`config.mk`:
```
export PLATFORM = asap7
export DESIGN_NAME = mux_rr_arbiter_flat
export DESIGN_NICKNAME = d
export VERILOG_FILES = /design/src/rtl/mux_rr_arbiter_if.sv /design/src/rtl/mux_rr_arbiter.sv /design/src/flat_wrapper.sv
export SDC_FILE = /design/constraint.sdc
export NUM_CORES = 1
export LEC_CHECK = 0
export BUFFER_PORTS_ARGS = -buffer_cell BUFx4_ASAP7_75t_R
export CORE_MARGIN = 1
export CORE_UTILIZATION = 50
export CORNER = WC
export CTS_CLUSTER_DIAMETER = 30
export DETAILED_ROUTE_END_ITERATION = 6
export GPL_ROUTABILITY_DRIVEN = 0
export HOLD_SLACK_MARGIN = 12.0
export PLACE_DENSITY = 0.7
export SLEW_MARGIN = 25
export SYNTH_ARGS = -nofsm -noshare
export SYNTH_HDL_FRONTEND = slang
export SYNTH_SLANG_ARGS = --single-unit
```
`constraint.sdc`:
```
# times in ps, capacitances in fF
create_clock -name Clk_In -period 1861 [get_ports Clk_In]
set_clock_uncertainty 15 [all_clocks]
set_input_delay 372.2 -clock Clk_In [delete_from_list [all_inputs] [get_ports Clk_In]]
set_output_delay 372.2 -clock Clk_In [all_outputs]
set_load 2 [all_outputs]
```
`src/rtl/mux_rr_arbiter_if.sv`:
```
// Purpose: bundles the request/grant/MUX-control signals between requesters, arbiter and the 8:1 MUX.
// Latency: none (wires only).
// Backpressure: none; requesters hold Request_In until granted, and the grant is their only flow control.
interface mux_rr_arbiter_if;
  logic [7:0] Request_In;
  logic [7:0] Grant_Out;
  logic [2:0] Select_Out;
  logic       Enable_Out;
  logic       Busy_Out;

  // Arbiter side: consumes requests, drives grant and MUX controls.
  modport slave (
    input  Request_In,
    output Grant_Out,
    output Select_Out,
    output Enable_Out,
    output Busy_Out
  );

  // Requester side: raises requests, observes grant and MUX controls.
  modport master (
    output Request_In,
    input  Grant_Out,
    input  Select_Out,
    input  Enable_Out,
    input  Busy_Out
  );
endinterface

```
`src/rtl/mux_rr_arbiter.sv`:
```
// Purpose: round-robin arbiter granting one 8:1 MUX channel to eight requesters in bounded bursts.
// Latency: grant visible one edge after a request is sampled; optional GAP_CYCLES tri-state gap between bursts.
// Backpressure: a dropped request ends its burst at the next edge; other requests wait for the next arbitration.
module mux_rr_arbiter #(
  parameter int BURST_LEN  = 4,
  parameter int GAP_CYCLES = 1
) (
  input  logic            Clk_In,
  input  logic            Reset_N_In,
  mux_rr_arbiter_if.slave arb
);

  localparam logic [7:0] BURST_L = 8'(BURST_LEN);
  localparam logic [3:0] GAP_L   = 4'(GAP_CYCLES);

  typedef enum logic [1:0] {
    ST_IDLE  = 2'd0,
    ST_GRANT = 2'd1,
    ST_TURN  = 2'd2
  } state_e;

  state_e     state_q, state_d;
  logic [7:0] grant_q, grant_d;
  logic [2:0] sel_q, sel_d;
  logic       en_q, en_d;
  logic       busy_q, busy_d;
  logic [7:0] beat_q, beat_d;
  logic [3:0] gap_q, gap_d;
  logic [2:0] last_ptr_q, last_ptr_d;

  logic [7:0] req;
  logic [2:0] arb_base;
  logic [2:0] cand;
  logic [2:0] win_idx;
  logic       win_vld;
  logic       do_arb;

  assign req = arb.Request_In;

  // During GRANT the only arbitration that can happen is the zero-gap
  // back-to-back case, which must already see the current winner as last.
  assign arb_base = (state_q == ST_GRANT) ? sel_q : last_ptr_q;

  // Rotating priority search starting just above arb_base; arb_base itself is checked last.
  always_comb begin
    win_idx = 3'd0;
    win_vld = 1'b0;
    cand    = 3'd0;
    for (int i = 1; i <= 8; i++) begin
      cand = arb_base + 3'(i);
      if (!win_vld && req[cand]) begin
        win_vld = 1'b1;
        win_idx = cand;
      end
    end
  end

  // Next-state and registered-output decode.
  always_comb begin
    state_d    = state_q;
    grant_d    = grant_q;
    sel_d      = sel_q;
    en_d       = en_q;
    beat_d     = beat_q;
    gap_d      = gap_q;
    last_ptr_d = last_ptr_q;
    do_arb     = 1'b0;

    case (state_q)
      ST_IDLE: begin
        if (win_vld) begin
          do_arb = 1'b1;
        end
      end

      ST_GRANT: begin
        // Burst limit and early release collapse into one end-of-grant path.
        if ((beat_q == BURST_L) || !req[sel_q]) begin
          last_ptr_d = sel_q;
          grant_d    = 8'h00;
          en_d       = 1'b0;
          beat_d     = 8'd0;
          if (GAP_L != 4'd0) begin
            state_d = ST_TURN;
            gap_d   = GAP_L;
          end else if (win_vld) begin
            do_arb = 1'b1;
          end else begin
            state_d = ST_IDLE;
          end
        end else begin
          beat_d = beat_q + 8'd1;
        end
      end

      ST_TURN: begin
        if (gap_q == 4'd1) begin
          gap_d = 4'd0;
          if (win_vld) begin
            do_arb = 1'b1;
          end else begin
            state_d = ST_IDLE;
          end
        end else begin
          gap_d = gap_q - 4'd1;
        end
      end

      default: begin
        state_d = ST_IDLE;
      end
    endcase

    if (do_arb) begin
      state_d = ST_GRANT;
      grant_d = 8'd1 << win_idx;
      sel_d   = win_idx;
      en_d    = 1'b1;
      beat_d  = 8'd1;
    end

    busy_d = (state_d != ST_IDLE);
  end

  // State and output registers; pointer resets to 7 so requester 0 leads after reset.
  always_ff @(posedge Clk_In or negedge Reset_N_In) begin
    if (!Reset_N_In) begin
      state_q    <= ST_IDLE;
      grant_q    <= 8'h00;
      sel_q      <= 3'd0;
      en_q       <= 1'b0;
      busy_q     <= 1'b0;
      beat_q     <= 8'd0;
      gap_q      <= 4'd0;
      last_ptr_q <= 3'd7;
    end else begin
      state_q    <= state_d;
      grant_q    <= grant_d;
      sel_q      <= sel_d;
      en_q       <= en_d;
      busy_q     <= busy_d;
      beat_q     <= beat_d;
      gap_q      <= gap_d;
      last_ptr_q <= last_ptr_d;
    end
  end

  assign arb.Grant_Out  = grant_q;
  assign arb.Select_Out = sel_q;
  assign arb.Enable_Out = en_q;
  assign arb.Busy_Out   = busy_q;

  // Output invariants: grant at most one-hot, enable mirrors grant, select points at the grant.
  a_grant_onehot0: assert property (@(posedge Clk_In) disable iff (!Reset_N_In)
    $onehot0(grant_q));
  a_enable_matches: assert property (@(posedge Clk_In) disable iff (!Reset_N_In)
    en_q == (|grant_q));
  a_select_granted: assert property (@(posedge Clk_In) disable iff (!Reset_N_In)
    en_q |-> grant_q[sel_q]);

endmodule

```
`src/flat_wrapper.sv`:
```
// flat-port wrapper written by rule: the top's interface ports become plain ports
module mux_rr_arbiter_flat 
#(
  parameter int BURST_LEN  = 4,
  parameter int GAP_CYCLES = 1
)
  (Clk_In, Reset_N_In, arb_Request_In, arb_Grant_Out, arb_Select_Out, arb_Enable_Out, arb_Busy_Out);
  mux_rr_arbiter_if arb_i ();
  input  logic Clk_In;
  input  logic Reset_N_In;
  input wire logic [$bits(arb_i.Request_In)-1:0] arb_Request_In;
  output wire logic [$bits(arb_i.Grant_Out)-1:0] arb_Grant_Out;
  output wire logic [$bits(arb_i.Select_Out)-1:0] arb_Select_Out;
  output wire logic [$bits(arb_i.Enable_Out)-1:0] arb_Enable_Out;
  output wire logic [$bits(arb_i.Busy_Out)-1:0] arb_Busy_Out;
  assign arb_i.Request_In = arb_Request_In;
  assign arb_Grant_Out = arb_i.Grant_Out;
  assign arb_Select_Out = arb_i.Select_Out;
  assign arb_Enable_Out = arb_i.Enable_Out;
  assign arb_Busy_Out = arb_i.Busy_Out;
  mux_rr_arbiter #(.BURST_LEN(BURST_LEN), .GAP_CYCLES(GAP_CYCLES)) u_core (.Clk_In(Clk_In), .Reset_N_In(Reset_N_In), .arb(arb_i));
endmodule
```
-- After elaboration in Yosys (flattened, before gate mapping)
Cells that the tools add are included.
- register bits after elaboration: 30
- output and inout bits: 13
- add/sub/neg operators: 9
- $lt $le $gt $ge: 9
- eq/ne operators: 5
- shifts and indexed selects: 1
- muxes and demuxes: 55
- reduce and logical (&&, ||, !) cells: 24
- operators by type and width (kind ; count):
    2-to-1 mux 8 bit ; 6
    < comparator 3 x 4 -> 1 bit, second input constant ; 9
    binary-select mux 1 bit (select 3 bit) ; 9
    2-to-1 mux 3 bit ; 9
    2-to-1 mux 1 bit ; 22
    adder 3 bit, second input constant ; 4
    adder 8 x 1 -> 8 bit, second input constant ; 1
    equality test 8 x 3 -> 1 bit, second input constant ; 1
    zero test 1 bit ; 8
    2-to-1 mux 2 bit ; 4
    2-to-1 mux 4 bit ; 2
    one-hot mux 4 bit (2 select lines) ; 1
    nonzero test 2 bit ; 4
    left shift 1 x 3 -> 8 bit, first input constant ; 1
    logical AND 1 bit ; 7
    adder 3 x 2 -> 3 bit, second input constant ; 2
    one-hot mux 2 bit (3 select lines) ; 1
    AND reduction 2 bit ; 3
    equality test 4 x 1 -> 1 bit, second input constant ; 1
    subtractor 4 x 1 -> 4 bit, second input constant ; 1
    adder 3 x 1 -> 3 bit, second input constant ; 1
    equality test 2 x 1 -> 1 bit, second input constant ; 1
    equality test 2 bit, second input constant ; 1
    zero test 2 bit ; 1
    other kinds (3) ; 3

-- Logic depth before layout (Yosys ltp)
- depth in word-level cells: 32
- depth in mapped cells: 14

-- Worst setup path before layout
OpenSTA, ideal clock, no wires.
- path kind: in2reg
- from: input port arb_Request_In[7]
- to: register u_core.grant_q[3], in the netlist u_core.arb.Grant_Out[3]
- library setup time: 33.0 ps
- data arrival time: 859.4 ps
- required time: 1813.0 ps
- setup slack: 953.7 ps
- stages: 11
- buffers on the path: 2
- cells stage by stage: OA211x2 -> OR4x1 -> AO22x1 -> AOI221x1 -> AND3x2 -> AND4x2 -> AO21x2 -> AND2x4 -> BUFx6f -> AO32x1 -> BUFx3
- longest elaborated chain between the ends: 29
- elaborated cells on any way between the ends: 58
- those cells by class: 1 x shift; 38 x mux; 19 x reduce/logical
- RTL lines (what ; RTL line ; text):
    start, declared ; flat_wrapper.sv:11 ; input wire logic [$bits(arb_i.Request_In)-1:0] arb_Request_In;
    binary-select mux 1 bit (select 3 bit) ; mux_rr_arbiter.sv:51 ; if (!win_vld && req[cand]) begin
    2-to-1 mux 1 bit (implied by the code) ; mux_rr_arbiter.sv:51 ;
    2-to-1 mux 1 bit ; mux_rr_arbiter.sv:51 ;
    zero test 1 bit ; mux_rr_arbiter.sv:51 ;
    logical AND 1 bit ; mux_rr_arbiter.sv:51 ;
    2-to-1 mux 1 bit ; mux_rr_arbiter.sv:51 ;
    zero test 1 bit ; mux_rr_arbiter.sv:51 ;
    logical AND 1 bit ; mux_rr_arbiter.sv:51 ;
    [13 not listed] ; n/a ;
    zero test 1 bit ; mux_rr_arbiter.sv:51 ;
    logical AND 1 bit ; mux_rr_arbiter.sv:51 ;
    2-to-1 mux 1 bit ; mux_rr_arbiter.sv:51 ;
    2-to-1 mux 1 bit ; mux_rr_arbiter.sv:71, mux_rr_arbiter.sv:99 ;
    2-to-1 mux 1 bit ; mux_rr_arbiter.sv:97 ; if (gap_q == 4'd1) begin
    one-hot mux 1 bit (2 select lines) ; mux_rr_arbiter.sv:69 ; case (state_q)
    nonzero test 2 bit (no source line) ; n/a ;
    AND reduction 2 bit (no source line) ; n/a ;
    end signal, assigned ; mux_rr_arbiter.sv:138 ; grant_q <= grant_d;
    end, declared ; mux_rr_arbiter.sv:23 ; logic [7:0] grant_q, grant_d;
Parallel ways exist; a longest one is shown, timed or not. The select of a mux whose other input is x is not followed.
A chain may end at the register's enable or synchronous reset.

-- Worst setup path after layout
- from: input port arb_Request_In[5]
- to: register u_core.grant_q[1], in the netlist u_core.arb.Grant_Out[1]
The elaborated chain is that of the path after synthesis.

==> run metrics <==
outcome completed; CTS Buffer Depth 2; pin count of the biggest net entering global routing 31; Setup-failing EPs final 0; commonest cells after routing, fill and taps aside OA211x2 (30), DFFASRHQNx1 (30), TIEHIx1 (30), NAND2x1 (29), AND4x1 (24); Gate Count Post-Synth 331; Reg-to-Reg End u_core.arb.Grant_Out[7]; share of cells above drive strength 1 31.9%; Fin Hold WS 83.7 ps; Seq/Total Area, Yosys 27.1%; first-pass GRT wire length 1400 µm; Slew Viols, Final 0; GRT Overall Usage 8.66%; r2r startpoint u_core.state_q[0]; crit path kind in -> reg; setup bufs post-CTS 0; # hold bufs at CTS 0; DRC viols 0; Critical Path Source Type input pin; Top Metal Used M5; worst skew pair latency 76 ps; vias per inst 7.83; Hold Vio Cnt, Final 0; CTS tree built; Avg Cell Area, Syn 0.127 µm²; CTS root buffer BUFx2; CP peak stage delay 79 ps; Sink Count 30; R2R depth 11; CP Max Fanout 14; Final HPWL DP 643 µm; row cnt 33; I/O pin total 23; I/O Buffers 22; Post-DRT Antenna Nets 0; Worst Setup SP arb_Request_In[5]; CP cell instances BUFx4, OA211x2, OR4x1, AO22x1, AOI221x1, AND3x2, AND4x2, AO21x2, AND2x4, AO32x1; CTS Buf Count 5; netlist area before placement 41.9 µm²; min Tclk post-route 919 ps; diode count 0; Critical Path RT 1892 ps; nets@finish 376; Die X 11.2 µm; CTS H-tree depth 2; Layout fillers 462; Initial Utilization 51.5%; Cells after DPL 425; routed wl M3 431 µm; via count 3,391; CTS clock-pin slew for the worst setup and hold paths 48 ps; Synth cell types 44; Final TNS setup 0 ps; Post-Layout Cell Count 433; vias in the first global route 2,986; slew margin rel. 41.2%; Max-Cap Viols 0; post_cts resized 0; FF-to-FF setup slack 1014 ps; total grt overflow 0; worst-margin pin slew 188 ps; Worst setup endpoint u_core.arb.Grant_Out[1]; critical path endpoint category flip-flop; yosys warns 1; final worst path period share 49.4%; 1st-iter DRT viols 152; Pre-antenna DRT Iters 4; critical-path cell with the highest stage delay OR4x1; Die Y 11.2 µm; DR WL/cell 2.02 µm; flops & latches, synth 30; die area 124 µm²; RSZ-0062 raised after global routing no; Top FF cell, synth DFFASRHQNx1; M4 wire length 92 µm; async set-reset flop share out of synthesis 100%; WL final 873 µm; Area growth syn-to-layout 8.70%; core footprint 81.3 µm²; worst min path class reg -> reg; FMAX 1090 MHz; WL M2 332 µm; Worst EP arrival 949 ps
## how the worst min path moves through the flow
stage | to | slack [ps] | depth (start not counted) | start
after floorplan | u_core.arb.Select_Out[2] | 87 | 1 | u_core.arb.Select_Out[2]
after global placement | u_core.arb.Grant_Out[0] | 84 | 2 | u_core.arb.Grant_Out[0]
after detailed placement | u_core.arb.Grant_Out[0] | 85 | 2 | u_core.arb.Grant_Out[0]
after CTS | u_core.arb.Grant_Out[0] | 84 | 2 | u_core.arb.Grant_Out[0]
after global routing | u_core.arb.Grant_Out[0] | 87 | 2 | u_core.arb.Grant_Out[0]
final | u_core.arb.Grant_Out[0] | 84 | 2 | u_core.arb.Grant_Out[0]
## synthesized netlist by cell type, types with 4 or more instances
| library cell | instances | area share, % |
|---|---|---|
| OA211x2 | 30 | 8.4 |
| OAI21x1 | 7 | 1.9 |
| DFFASRHQNx1 | 30 | 27 |
| NAND2x1 | 29 | 6.1 |
| BUFx6f | 4 | 1.4 |
| AND4x1 | 24 | 5.8 |
| XOR2x2 | 4 | 1.5 |
| NOR2x1 | 7 | 1.5 |
| AO21x1 | 19 | 4.0 |
| BUFx2 | 6 | 1.0 |
| OR2x2 | 9 | 1.9 |
| OR4x1 | 12 | 2.9 |
| AOI21x1 | 9 | 2.5 |
| AND2x2 | 6 | 1.3 |
| AND3x1 | 21 | 4.4 |
| AOI211x1 | 4 | 1.7 |
| OA22x2 | 4 | 1.4 |
| AO32x1 | 9 | 2.5 |
| INVx1 | 23 | 2.4 |
| OR3x1 | 12 | 2.5 |
| OA21x2 | 13 | 3.2 |
| BUFx3 | 11 | 2.3 |
## stage by stage
stage                     area, µm²  util (%)  setup slack, ps
final                          45.5      56.0              942
after global routing           45.5      56.0              941
after CTS                      45.5      56.0              952
after detailed placement       44.7      55.0              868
after global placement         44.7      55.0              875
after floorplan                43.2         -              954
## worst max-delay path: cells and delay by family
family / cells / cell delay, ps
simple gates: 4 / 258
compound gates: 5 / 273
buf+inv: 1 / 41
## routing by layer
metal  track usage [%]  up-vias
M7                   0        -
M6                   0        0
M5                1.70        0
M4                2.25       26
M3                16.5      228
M2                21.6     1859
M1                   -     1278
## area by class of cell
cell class	instances	area [µm²]	share of cell area [%]
tie cells	30	1.31	2.88
clock buffers	7	0.773	1.70
clock inverters	1	0.0729	0.160
repair buffers	25	2.46	5.41
well taps	66	1.92	4.23
inverters	28	1.34	2.95
flip-flops and latches	30	11.4	25.0
multi-input cells	246	26.3	57.7
## cells by family (layout without fill, tap and decap cells)
kind of cell	Yosys count	count (layout)	share of synthesized area, %
DFF	30	30	27.1
xor gates and xnor gates	6	6	2.30
other	1	30	0.104
buffers and inverters	54	61	10.0
AOI/OAI and AO/OA	112	112	31.5
and+or+nand+nor	128	128	28.9
## flip-flops by register name, summed over array words and instances (netlist names)
signal and cells:
u_core.gap_q 4, u_core.arb.Grant_Out 8, u_core.arb.Select_Out 3, u_core.last_ptr_q 3
u_core.state_q 2, u_core.arb.Busy_Out 1, u_core.beat_q 8, u_core.arb.Enable_Out 1
Power is not shown: default switching activity piles up to over one toggle a cycle in this logic, so the estimate is an artifact.
